$ cat src/rtl/npc_pkg.sv
// Shared NPC front-end definitions: reset fetch PC and fetch FSM state encoding.
package npc_pkg;

    localparam logic [63:0] PC_ENTRY = 64'h0000_0000_8000_0000;

    typedef enum logic [1:0] {
        StIdle = 2'd0,
        StReq  = 2'd1,
        StWait = 2'd2,
        StHold = 2'd3
    } fetch_state_e;

endpackage

$ cat src/rtl/ifu_fetch_ctrl_if.sv
// Instruction-memory req/gnt/rvalid bus plus the fetch-to-decode valid/ready handshake.
interface ifu_fetch_ctrl_if #(
    parameter int unsigned WIDTH  = 64,
    parameter int unsigned INST_W = 32
) ();
    logic              imem_req;
    logic [WIDTH-1:0]  imem_addr;
    logic              imem_gnt;
    logic              imem_rvalid;
    logic [INST_W-1:0] imem_rdata;
    logic              inst_valid;
    logic [INST_W-1:0] inst;
    logic [WIDTH-1:0]  inst_pc;
    logic              id_ready;

    // master = fetch controller side
    modport master (
        output imem_req, imem_addr, inst_valid, inst, inst_pc,
        input  imem_gnt, imem_rvalid, imem_rdata, id_ready
    );

    modport slave (
        input  imem_req, imem_addr, inst_valid, inst, inst_pc,
        output imem_gnt, imem_rvalid, imem_rdata, id_ready
    );
endinterface

$ cat src/rtl/ifu_redirect_sel.sv
// Combinational redirect priority: exception over trap-return over branch.
module ifu_redirect_sel #(
    parameter int unsigned WIDTH = 64
) (
    input  logic             i_ex,
    input  logic [WIDTH-1:0] i_ex_entry,
    input  logic             i_ex_ret,
    input  logic [WIDTH-1:0] i_epc,
    input  logic             i_br_taken,
    input  logic [WIDTH-1:0] i_br_target,
    output logic             o_redirect,
    output logic [WIDTH-1:0] o_tgt
);
    always_comb begin
        o_redirect = i_ex | i_ex_ret | i_br_taken;
        if (i_ex) begin
            o_tgt = i_ex_entry;
        end else if (i_ex_ret) begin
            o_tgt = i_epc;
        end else begin
            o_tgt = i_br_target;
        end
    end
endmodule

$ cat src/rtl/ifu_fetch_ctrl.sv
// Fetch sequencer: owns the fetch PC, keeps one imem request in flight, drops stale
// responses after redirects and hands instructions to decode.
module ifu_fetch_ctrl #(
    parameter int unsigned     WIDTH    = 64,
    parameter int unsigned     INST_W   = 32,
    parameter logic [WIDTH-1:0] PC_ENTRY = WIDTH'(npc_pkg::PC_ENTRY)
) (
    input  logic               i_clk,
    input  logic               i_rst,
    input  logic               i_ex,
    input  logic [WIDTH-1:0]   i_ex_entry,
    input  logic               i_ex_ret,
    input  logic [WIDTH-1:0]   i_epc,
    input  logic               i_br_taken,
    input  logic [WIDTH-1:0]   i_br_target,
    output logic [WIDTH-1:0]   o_pc,
    ifu_fetch_ctrl_if.master   bus
);
    import npc_pkg::*;

    logic             w_redirect;
    logic [WIDTH-1:0] w_tgt;
    logic [WIDTH-1:0] w_fpc_d;

    fetch_state_e      r_state;
    logic [WIDTH-1:0]  r_fpc;
    logic [WIDTH-1:0]  r_addr;
    logic              r_drop;
    logic              r_req;
    logic              r_inst_valid;
    logic [INST_W-1:0] r_inst;
    logic [WIDTH-1:0]  r_inst_pc;

    ifu_redirect_sel #(
        .WIDTH (WIDTH)
    ) u_redirect_sel (
        .i_ex        (i_ex),
        .i_ex_entry  (i_ex_entry),
        .i_ex_ret    (i_ex_ret),
        .i_epc       (i_epc),
        .i_br_taken  (i_br_taken),
        .i_br_target (i_br_target),
        .o_redirect  (w_redirect),
        .o_tgt       (w_tgt)
    );

    // Once drop is set fpc already holds the redirect target, so a late grant must not bump it.
    always_comb begin
        w_fpc_d = r_fpc;
        if (w_redirect) begin
            w_fpc_d = w_tgt;
        end else if (r_state == StReq && bus.imem_gnt && !r_drop) begin
            w_fpc_d = r_fpc + WIDTH'(4);
        end
    end

    always_ff @(posedge i_clk) begin
        if (i_rst) begin
            r_state      <= StIdle;
            r_fpc        <= PC_ENTRY;
            r_addr       <= PC_ENTRY;
            r_drop       <= 1'b0;
            r_req        <= 1'b0;
            r_inst_valid <= 1'b0;
            r_inst       <= '0;
            r_inst_pc    <= '0;
        end else begin
            r_fpc <= w_fpc_d;
            unique case (r_state)
                StIdle: begin
                    r_state <= StReq;
                    r_req   <= 1'b1;
                    r_addr  <= w_fpc_d;
                end
                StReq: begin
                    if (w_redirect) begin
                        r_drop <= 1'b1;
                    end
                    if (bus.imem_gnt) begin
                        r_state <= StWait;
                        r_req   <= 1'b0;
                    end
                end
                StWait: begin
                    if (bus.imem_rvalid) begin
                        if (r_drop || w_redirect) begin
                            r_drop  <= 1'b0;
                            r_state <= StReq;
                            r_req   <= 1'b1;
                            r_addr  <= w_fpc_d;
                        end else begin
                            r_inst       <= bus.imem_rdata;
                            r_inst_pc    <= r_addr;
                            r_inst_valid <= 1'b1;
                            r_state      <= StHold;
                        end
                    end else if (w_redirect) begin
                        r_drop <= 1'b1;
                    end
                end
                StHold: begin
                    if (w_redirect || bus.id_ready) begin
                        r_inst_valid <= 1'b0;
                        r_state      <= StReq;
                        r_req        <= 1'b1;
                        r_addr       <= w_fpc_d;
                    end
                end
                default: begin
                    r_state <= StIdle;
                    r_req   <= 1'b0;
                end
            endcase
        end
    end

    assign bus.imem_req   = r_req;
    assign bus.imem_addr  = r_addr;
    assign bus.inst_valid = r_inst_valid;
    assign bus.inst       = r_inst;
    assign bus.inst_pc    = r_inst_pc;
    assign o_pc           = r_fpc;
endmodule

$ cat src/flat_wrapper.sv
// flat-port wrapper written by rule: the top's interface ports become plain ports
module ifu_fetch_ctrl_flat import npc_pkg::*;
#(
    parameter int unsigned     WIDTH    = 64,
    parameter int unsigned     INST_W   = 32,
    parameter logic [WIDTH-1:0] PC_ENTRY = WIDTH'(npc_pkg::PC_ENTRY)
)
  (i_clk, i_rst, i_ex, i_ex_entry, i_ex_ret, i_epc, i_br_taken, i_br_target, o_pc, bus_imem_req, bus_imem_addr, bus_inst_valid, bus_inst, bus_inst_pc, bus_imem_gnt, bus_imem_rvalid, bus_imem_rdata, bus_id_ready);
  ifu_fetch_ctrl_if #(.WIDTH(WIDTH), .INST_W(INST_W)) bus_i ();
  input  logic i_clk;
  input  logic i_rst;
  input  logic i_ex;
  input  logic [WIDTH-1:0] i_ex_entry;
  input  logic i_ex_ret;
  input  logic [WIDTH-1:0] i_epc;
  input  logic i_br_taken;
  input  logic [WIDTH-1:0] i_br_target;
  output logic [WIDTH-1:0] o_pc;
  output wire logic [$bits(bus_i.imem_req)-1:0] bus_imem_req;
  output wire logic [$bits(bus_i.imem_addr)-1:0] bus_imem_addr;
  output wire logic [$bits(bus_i.inst_valid)-1:0] bus_inst_valid;
  output wire logic [$bits(bus_i.inst)-1:0] bus_inst;
  output wire logic [$bits(bus_i.inst_pc)-1:0] bus_inst_pc;
  input wire logic [$bits(bus_i.imem_gnt)-1:0] bus_imem_gnt;
  input wire logic [$bits(bus_i.imem_rvalid)-1:0] bus_imem_rvalid;
  input wire logic [$bits(bus_i.imem_rdata)-1:0] bus_imem_rdata;
  input wire logic [$bits(bus_i.id_ready)-1:0] bus_id_ready;
  assign bus_imem_req = bus_i.imem_req;
  assign bus_imem_addr = bus_i.imem_addr;
  assign bus_inst_valid = bus_i.inst_valid;
  assign bus_inst = bus_i.inst;
  assign bus_inst_pc = bus_i.inst_pc;
  assign bus_i.imem_gnt = bus_imem_gnt;
  assign bus_i.imem_rvalid = bus_imem_rvalid;
  assign bus_i.imem_rdata = bus_imem_rdata;
  assign bus_i.id_ready = bus_id_ready;
  ifu_fetch_ctrl #(.WIDTH(WIDTH), .INST_W(INST_W), .PC_ENTRY(PC_ENTRY)) u_core (.i_clk(i_clk), .i_rst(i_rst), .i_ex(i_ex), .i_ex_entry(i_ex_entry), .i_ex_ret(i_ex_ret), .i_epc(i_epc), .i_br_taken(i_br_taken), .i_br_target(i_br_target), .o_pc(o_pc), .bus(bus_i));
endmodule
$ cat config.mk
export PLATFORM = ihp-sg13g2
export DESIGN_NAME = ifu_fetch_ctrl_flat
export DESIGN_NICKNAME = d
export VERILOG_FILES = /design/src/rtl/npc_pkg.sv /design/src/rtl/ifu_fetch_ctrl_if.sv /design/src/rtl/ifu_redirect_sel.sv /design/src/rtl/ifu_fetch_ctrl.sv /design/src/flat_wrapper.sv
export SDC_FILE = /design/constraint.sdc
export NUM_CORES = 1
export LEC_CHECK = 0
export ABC_AREA = 1
export BUFFER_PORTS_ARGS = -buffer_cell sg13g2_buf_2
export CORE_ASPECT_RATIO = 1.1
export CORE_UTILIZATION = 48
export DETAILED_ROUTE_END_ITERATION = 8
export PLACE_DENSITY_LB_ADDON = 0.2
export REMOVE_ABC_BUFFERS = 1
export SYNTH_ARGS = -nofsm -noshare
export SYNTH_HDL_FRONTEND = slang
export SYNTH_HIERARCHICAL = 1
export SYNTH_SLANG_ARGS = --single-unit
export TNS_END_PERCENT = 50
$ cat constraint.sdc
create_clock -name i_clk -period 5.26 [get_ports i_clk]
set_clock_uncertainty 0.1 [all_clocks]
set_input_delay 0 -clock i_clk [delete_from_list [all_inputs] [get_ports i_clk]]
set_output_delay 0 -clock i_clk [all_outputs]
set_load 0.005 [all_outputs]
==> impl_metrics.json, run 1 <==
{
  "route.metal3.wl_um": 29200,
  "vias": 13500,
  "rsz0062_at_grt": "no",
  "drtAntennaViolNets": 0,
  "path_cells": "inv_8, nand2_2, nor2_2, nand4_1, nor3_2, nand4_1, nor3_2, nand4_1, nor3_2, nand4_1, nor3_2, nand3_1, nand3_1, nand2_1, a21oi_1",
  "maxCapViolCount": 0,
  "worst_hold_slack_ps": 25.2,
  "diodes": 0,
  "holdBufCountCts": 121,
  "dp_cells": 2432,
  "synth-main-ff-cell": "dfrbpq_1",
  "power_density_nw_per_um2": 143,
  "start_util": 0.485,
  "gr-total-overflow": 0,
  "instances_no_fill": 2595,
  "yosys.area.top_type": "dfrbpq_1",
  "clk_pin_slew_ps": 30,
  "hold_path_depth": 7,
  "post_cts_resize_count": 0,
  "holdCritPathClass": "input port to flip-flop",
  "cts_max_path_buffers": 3,
  "die_w_um": 250,
  "dpl.hpwl_um": 53600,
  "tightest_slew_ps": 447,
  "yosysTopAreaCellShare": 0.461,
  "rows": 62,
  "initialDrtViolationCount": 743,
  "hold_viol": 0,
  "pre_cts_ws_ps": 2430,
  "root_buffer": "buf_8",
  "setup_viol": 0,
  "synth-seq-cells": 229,
  "setup_tns_ps": 0,
  "cts_setup_buffers": 0,
  "cts_tree": "built",
  "grt_pass1_vias": 13800,
  "grt_max_degree": 9,
  "antenna_found_initial": 0,
  "cpPeakStageDelay_ps": 350,
  "synth_cell_types": 37,
  "clock_sinks": 229,
  "worst_ep_arrival_time_ps": 2990,
  "wirelength_um": 66000,
  "crit_fanout": 5,
  "die_y_um": 271,
  "rr_worst_depth": 15,
  "synth_commonest_cells": "inv_1, dfrbpq_1, nand2_1, a21oi_1, o21ai_1",
  "grt_pass1_wl_um": 97500,
  "metal2_length_um": 34300,
  "syn-instance-count": 1709,
  "yosysMostFrequentCell": "inv_1",
  "die_area_um2": 67700,
  "yosysSeqAreaShare": 0.461,
  "cts_inserted_buffers": 38,
  "synth.area.top_cells": "dfrbpq_1, nand2_1, inv_1",
  "via_per_inst": 5.22,
  "clock_latency_ps": 300,
  "cp_data_required_time_ps": 5330,
  "nets": 2825,
  "synth_area_um2": 24300,
  "relSlewSlack": 0.822,
  "status": "complete, no violations",
  "nWellTaps": 0,
  "core_area_um2": 50200,
  "port_buffers": 457,
  "synth_area_per_cell_um2": 14.2,
  "period_needed_ps": 2920,
  "start_kind": "flip-flop",
  "synth_warnings": 5,
  "synthToLayoutAreaGrowth_pct": 37.8,
  "crit_path_top_delay_cell": "nand4_1",
  "post-route-util": 0.668,
  "dr_wl_metal4_um": 2500,
  "timing.final.ws_setup_ps": 2340,
  "wl_per_cell_um": 25.4,
  "route.detailed.drc": 0,
  "critPathCaptureType": "flip-flop",
  "peakVddDrop_v": 0.00503,
  "cts_htree_levels": 3,
  "track_usage": 0.124,
  "io_pins": 458,
  "drv_fanout": 0,
  "fmax_mhz": 342,
  "power_leakage_nw": 1260,
  "first_pass_iters": 5,
  "path_class": "flip-flop to flip-flop",
  "gp_congestion": 0.579,
  "slew_violations": 0,
  "drive_gt1_frac": 0.261,
  "post-route-period-util": 0.555
}
cells by family (layout without fill, tap and decap cells):
family,Yosys count,after routing,share of synthesized area
compound gates,341,341,0.132
buf+inv,394,1052,0.119
flops,229,229,0.461
simple gates,704,704,0.264
xor+xnor,38,38,0.0227
mux,2,2,0.00149
other cells,1,229,0.000298
cells in the final DEF, fill, tap and decap left out, drive strengths merged, types with 9 or more instances in the layout:
cell type | Yosys | routed
nand2 | 279 | 279
nand2b | 77 | 77
inv | 297 | 297
a21oi | 164 | 164
nor2 | 110 | 110
xnor2 | 29 | 29
dlygate4sd3 | 0 | 121
a22oi | 56 | 56
nor3 | 45 | 45
nand4 | 14 | 14
o21ai | 118 | 118
buf | 97 | 634
dfrbpq | 229 | 229
xor2 | 9 | 9
nor2b | 132 | 132
tiehi | 1 | 229
nand3 | 24 | 24
sequential cells by signal, indices dropped and copies added, names as in the netlist:
name and count:
u_core/o_pc 64, u_core/r_state 2, u_core/bus.imem_req 1, u_core/bus.inst 32, u_core/bus.inst_valid 1, u_core/bus.imem_addr 64
u_core/bus.inst_pc 64, u_core/r_drop 1
cell type report:
type                    count  area (µm²)
fillers                  2585       16600
tie cells                 229        1660
inverters                 297        1640
repair buffers            713        7100
clock buffers              42        1690
flip-flops and latches    229       11200
multi-input cells        1085       10200
report_power, final:
group | total [W] | internal (W) | switching [W]
clock | 0.00155 | 0.00102 | 0.000532
sequential | 0.00262 | 0.00253 | 0.0000882
combinational | 0.000616 | 0.000308 | 0.000307
final timing paths:
| kind | from | end | slack [ps] |
|---|---|---|---|
| worst max-delay path | u_core/r_state[1]$_SDFFE_PP0P_ | u_core/bus.imem_addr[60]$_SDFFE_PP0P_ | 2340 |
| worst min register to register | u_core/bus.inst_pc[38]$_SDFFE_PP0P_ | u_core/bus.inst_pc[38]$_SDFFE_PP0P_ | 180 |
| worst max register to register | u_core/r_state[1]$_SDFFE_PP0P_ | u_core/bus.imem_addr[60]$_SDFFE_PP0P_ | 2340 |
| worst min-delay path | i_ex_entry[57] | u_core/o_pc[57]$_SDFF_PP0_ | 30 |
critical path: cells and delay by family (launching register included):
family | cells | cell delay, ps
buffers and inverters | 1 | 40
AO/OA/AOI/OAI | 1 | 70
flip-flops | 1 | 230
AND/OR/NAND/NOR | 13 | 2360
per-layer routing:
layer,global-route usage,part of all wire
Metal5,0,0
Metal4,0.00288,0.038
Metal3,0.198,0.44
Metal2,0.307,0.52
stage by stage:
stage | power [W] | instance area, µm²
after floorplan | 0.00288 | 24700
after CTS | 0.00480 | 33500
after global placement | 0.00317 | 29900
final | 0.00479 | 33500
after global routing | 0.00494 | 33500
after detailed placement | 0.00318 | 29900
Note: power is estimated with default switching activity, not from simulation.
==> run 2: changes to the inputs <==
Clock period 5.26 ns to 2.8 ns, I/O delays scaled along.
==> impl_metrics.json, run 2 (synthesized netlist as in run 1, its figures left out) <==
{
  "route.detailed.drc": 0,
  "pwr-share-comb": 0.129,
  "n_fill_cell": 2564,
  "cts_inserted_buffers": 38,
  "clk_pin_slew_ps": 30,
  "hold_viol": 0,
  "post-route-period-util": 0.933,
  "grt_pass1_vias": 13700,
  "die_y_um": 271,
  "antenna_found_initial": 0,
  "relSlewSlack": 0.808,
  "power_frac_clock": 0.325,
  "power_leakage_nw": 1260,
  "crit_fanout": 5,
  "rows": 62,
  "multiInputGateArea_um2": 10200,
  "grt_max_degree": 9,
  "drv_fanout": 0,
  "swShare": 0.194,
  "top_layer": "Metal5",
  "power_frac_seq": 0.546,
  "track_usage": 0.125,
  "start_util": 0.485,
  "cts_max_path_buffers": 3,
  "worst_hold_slack_ps": 22.3,
  "path_class": "flip-flop to flip-flop",
  "cp_data_required_time_ps": 2860,
  "worst_ep_arrival_time_ps": 2670,
  "peakVddDrop_v": 0.00673,
  "critPathCaptureType": "flip-flop",
  "rrSetupSlack_ps": 190,
  "vias": 13700,
  "clock_latency_ps": 300,
  "final_common_cell": "buf_2",
  "status": "complete, no violations",
  "setup_viol": 0,
  "rr_worst_depth": 18,
  "fmax_mhz": 383,
  "period_needed_ps": 2610,
  "core_area_um2": 50200,
  "maxCapViolCount": 0,
  "port_buffers": 457,
  "synthToLayoutAreaGrowth_pct": 38.3,
  "drive_gt1_frac": 0.262,
  "gr-total-overflow": 0,
  "reg2reg_from": "u_core/r_state[1]$_SDFFE_PP0P_",
  "crit_path_start": "u_core/r_state[1]$_SDFFE_PP0P_",
  "io_pins": 458,
  "dpl.hpwl_um": 53800,
  "diodes": 0,
  "switching_power_w": 0.00175,
  "register_area_um2": 11200,
  "intPower_w": 0.00725,
  "metal2_length_um": 34500,
  "clock_sinks": 229,
  "slew_violations": 0,
  "route.metal3.wl_um": 29400,
  "root_buffer": "buf_8",
  "first_pass_iters": 5,
  "grt_pass1_wl_um": 98300,
  "nets": 2840,
  "final_cell_mix": "buf_2, inv_1, dfrbpq_1, tiehi, nand2_1",
  "tightest_slew_ps": 481,
  "die_w_um": 250,
  "setup_tns_ps": 0,
  "cts_tree": "built",
  "post-route-util": 0.671,
  "initialDrtViolationCount": 736,
  "worst_r2r_endpoint": "u_core/bus.imem_addr[58]$_SDFFE_PP0P_",
  "crit_end": "u_core/bus.imem_addr[58]$_SDFFE_PP0P_",
  "p_total_w": 0.00900,
  "via_per_inst": 5.25,
  "start_kind": "flip-flop",
  "gp_congestion": 0.576,
  "drtAntennaViolNets": 0,
  "die_area_um2": 67700,
  "wl_per_cell_um": 25.4,
  "holdCritPathClass": "input port to flip-flop",
  "power_density_nw_per_um2": 267,
  "cts_htree_levels": 3,
  "dr_wl_metal4_um": 2460,
  "nWellTaps": 0,
  "wirelength_um": 66300
}
run 2: stage by stage:
step / worst slack (ps) / cells / instance area (µm²)
6_report: 186 / 2610 / 33600
5_1_grt: -5.32 / 2610 / 33600
4_1_cts: 22.0 / 2603 / 33600
3_5_place_dp: -16.4 / 2441 / 29900
3_3_place_gp: 96.8 / 2441 / 29900
2_1_floorplan: -4590 / 1840 / 24700
run 2: power groups by stage:
stage	clock (W)	sequential, W	combinational (W)
floorplan	0	0.00490	0.000512
global placement	0	0.00495	0.00101
detailed placement	0	0.00495	0.00103
CTS	0.00294	0.00492	0.00116
global route	0.00307	0.00494	0.00128
finish	0.00292	0.00492	0.00116
run 2: critical path, stage by stage, from the launching register on:
cell and delay [ps]:
dfrbpq_1 230, inv_8 40, nand2_2 60, nor2_2 80
nand4_1 110, buf_4 120, nor3_2 130, nand2_1 110
nor2_2 100, nand3_1 110, nor2b_2 120, nand2_2 110
nor3_2 150, nand4_1 300, nor3_2 180, xnor2_1 130
a21oi_1 80, nand2b_1 110, a21oi_1 90
run 2: worst min path at each step:
stage / from / to / slack, ps / cells after the start
6_report: i_ex_entry[60] / u_core/o_pc[60]$_SDFF_PP0_ / 20 / 7
5_1_grt: i_ex_entry[29] / u_core/o_pc[29]$_SDFF_PP0_ / 20 / 6
4_1_cts: i_epc[31] / u_core/o_pc[31]$_SDFF_PP1_ / 0.6 / 7
3_5_place_dp: bus_imem_rdata[27] / u_core/bus.inst[27]$_SDFFE_PP0P_ / 110 / 3
3_3_place_gp: bus_imem_rdata[21] / u_core/bus.inst[21]$_SDFFE_PP0P_ / 110 / 3
2_1_floorplan: i_rst / u_core/bus.imem_req$_SDFFE_PP0P_ / -50 / 1
run 2: what timing repair did:
action                                  in CTS  in global routing
endpoints found under the setup margin       1                 33
endpoints found under the hold margin       82                  0
setup buffers                                2                  7
gates resized for setup                      0                  1
pin swaps                                    1                  2
hold buffers                               118                  0
run 2: layout make-up:
| type | instances | area share |
|---|---|---|
| Inverter | 297 | 0.0486 |
| Clock buffer | 42 | 0.0501 |
| Multi-Input combinational cell | 1085 | 0.304 |
| Tie cell | 229 | 0.0494 |
| Sequential cell | 229 | 0.333 |
| Timing Repair Buffer | 728 | 0.215 |
run 2: per-layer routing:
metal   up-vias  global-route usage
Metal5        -                   0
Metal1     7103                   -
Metal2     6226               0.308
Metal4        6             0.00205
Metal3      356               0.201
==> run 3: changes to the inputs <==
Settings changed: RECOVER_POWER set to 50, SYNTH_HIERARCHICAL 1 to not set.
==> impl_metrics.json, run 3 <==
{
  "drive_gt1_frac": 0.163,
  "cp_data_required_time_ps": 2860,
  "port_buffers": 457,
  "setup_viol": 0,
  "dp_cells": 2097,
  "synth.area.top_cells": "dfrbpq_1, a21oi_1, o21ai_1",
  "pre_cts_ws_ps": -132,
  "gp_congestion": 0.602,
  "hold_viol": 0,
  "yosysTopAreaCellShare": 0.533,
  "antenna_found_initial": 0,
  "cts_inserted_buffers": 38,
  "cts_htree_levels": 3,
  "cts_max_path_buffers": 3,
  "synth-main-ff-cell": "dfrbpq_1",
  "grt_max_degree": 9,
  "die_y_um": 255,
  "grt_pass1_wl_um": 93800,
  "vias": 12600,
  "gr-total-overflow": 0,
  "track_usage": 0.135,
  "via_per_inst": 5.43,
  "crit_fanout": 3,
  "synth_cell_types": 32,
  "diodes": 0,
  "top_layer": "Metal5",
  "rsz0062_at_grt": "yes",
  "critPathCaptureType": "flip-flop",
  "path_class": "flip-flop to flip-flop",
  "core_area_um2": 42900,
  "slew_violations": 0,
  "clock_sinks": 229,
  "fmax_mhz": 371,
  "die_area_um2": 59700,
  "cpPeakStageDelay_ps": 190,
  "drv_fanout": 0,
  "route.detailed.drc": 0,
  "syn-instance-count": 1364,
  "timing.final.ws_setup_ps": 107,
  "grt_pass1_vias": 12500,
  "holdCritPathClass": "input port to flip-flop",
  "final_cell_mix": "buf_1, buf_2, inv_1",
  "final_common_cell": "buf_1",
  "die_w_um": 235,
  "route.metal3.wl_um": 27200,
  "crit_path_start": "u_core.r_state[1]$_SDFFE_PP0P_",
  "post-route-period-util": 0.962,
  "wirelength_um": 63100,
  "synthToLayoutAreaGrowth_pct": 47.6,
  "rrSetupSlack_ps": 110,
  "start_util": 0.490,
  "crit_path_top_delay_cell": "dfrbpq_2",
  "instances_no_fill": 2314,
  "path_cells": "inv_4, nand2_2, nor2_2, nand4_1, nor3_2, nand4_1, buf_1, nor3_2, nand4_1, buf_2, nor3_2, nand4_1, buf_2, nor3_2, buf_2, nand2_2, nor2_2, nand3_1, nor2b_2, a21oi_2, o21ai_1, o21ai_1, nand2_1, a21oi_1",
  "nWellTaps": 0,
  "first_pass_iters": 5,
  "yosysMostFrequentCell": "inv_1",
  "initialDrtViolationCount": 714,
  "final_area_um2": 31100,
  "start_kind": "flip-flop",
  "hold_start": "i_epc[28]",
  "worst_ep_arrival_time_ps": 2760,
  "yosysSeqAreaShare": 0.533,
  "peakVddDrop_v": 0.0125,
  "synth_area_per_cell_um2": 15.4,
  "power_density_nw_per_um2": 281,
  "clk_pin_slew_ps": 30,
  "synth_commonest_cells": "inv_1, dfrbpq_1, a21oi_1, o21ai_1, nand2_1",
  "reg2reg_from": "u_core.r_state[1]$_SDFFE_PP0P_",
  "cts_tree": "built",
  "relSlewSlack": 0.864,
  "rows": 57,
  "drtAntennaViolNets": 0,
  "status": "complete, no violations",
  "nets": 2544,
  "synth_area_um2": 21000,
  "power_leakage_nw": 963,
  "tightest_slew_ps": 341,
  "root_buffer": "buf_8",
  "maxCapViolCount": 0,
  "dr_wl_metal4_um": 2860,
  "dpl.hpwl_um": 47800,
  "metal2_length_um": 33000,
  "clock_latency_ps": 290,
  "period_needed_ps": 2690,
  "synth-seq-cells": 229,
  "io_pins": 458,
  "wl_per_cell_um": 27.3,
  "synth_warnings": 1,
  "dpl_cell_area_um2": 27200,
  "p_total_w": 0.00874,
  "yosys.area.top_type": "dfrbpq_1"
}
[run 3: changes by cell type after synthesis, moves of 24 or more]
cell	delta
nor2b_2	-100
nand2_1	-111
a22oi_1	+30
inv_1	-47
nor2_1	-49
nand2b_1	-52
xnor2_1	-24
nand2_2	-50
mux2_1	+53
o21ai_1	+40
[run 3: critical path: cells and delay by family (launching register included)]
kind,cells,cell delay (ps)
buf+inv,5,490
simple gates,15,1520
flops,1,190
compound gates,4,260
[run 3: layer usage]
metal,GRT usage,up-vias
Metal1,-,6358
Metal2,0.340,5762
Metal3,0.209,434
Metal4,0.00447,4
Metal5,0,-
[run 3: final cells by class]
class                   instances  area [µm²]
clock buffers                  42        1690
fillers                      2018       11900
inverters                     249        1370
multi-input cells             797        7870
flip-flops and latches        229       11200
tie cells                     229        1660
repair buffers                768        7240
[run 3: report_power, final]
part           switching (W)  total [W]  internal [W]
clock network       0.000980    0.00290       0.00192
logic               0.000513   0.000979      0.000465
registers           0.000135    0.00486       0.00473
[run 3: cells by family (layout without fill, tap and decap cells)]
group,count (synthesis),count (layout),share of synthesized area
AOI/OAI and AO/OA,428,428,0.194
xor gates and xnor gates,6,6,0.00414
buffers and inverters,337,1059,0.0977
DFF,229,229,0.533
muxes,55,55,0.0474
other,1,229,0.000345
and+or+nand+nor,308,308,0.123
[run 3: final timing paths]
check,depth (start not counted),to
setup / recovery,24,u_core.bus.imem_addr[57]$_SDFFE_PP0P_
hold / removal,4,u_core.o_pc[28]$_SDFF_PP0_
setup reg to reg,24,u_core.bus.imem_addr[57]$_SDFFE_PP0P_
hold reg to reg,2,u_core.bus.inst[5]$_SDFFE_PP0P_
[run 3: what timing repair did]
action / 4_1_cts / 5_1_grt
gates resized for setup: 5 / 27
endpoints found under the hold margin: 151 / 0
endpoints found under the setup margin: 23 / 62
pin swaps: 12 / 21
hold buffers: 123 / 0
setup buffers: 53 / 11
[run 3: stage by stage]
step,hold WS [ps],TNS (ps),utilization
after floorplan,-50.1,-130730,-
after global placement,107,-111,0.633
after detailed placement,113,-896,0.633
after CTS,0.0494,-145,0.728
after global routing,11.6,-1940,0.724
final,14.9,0,0.724
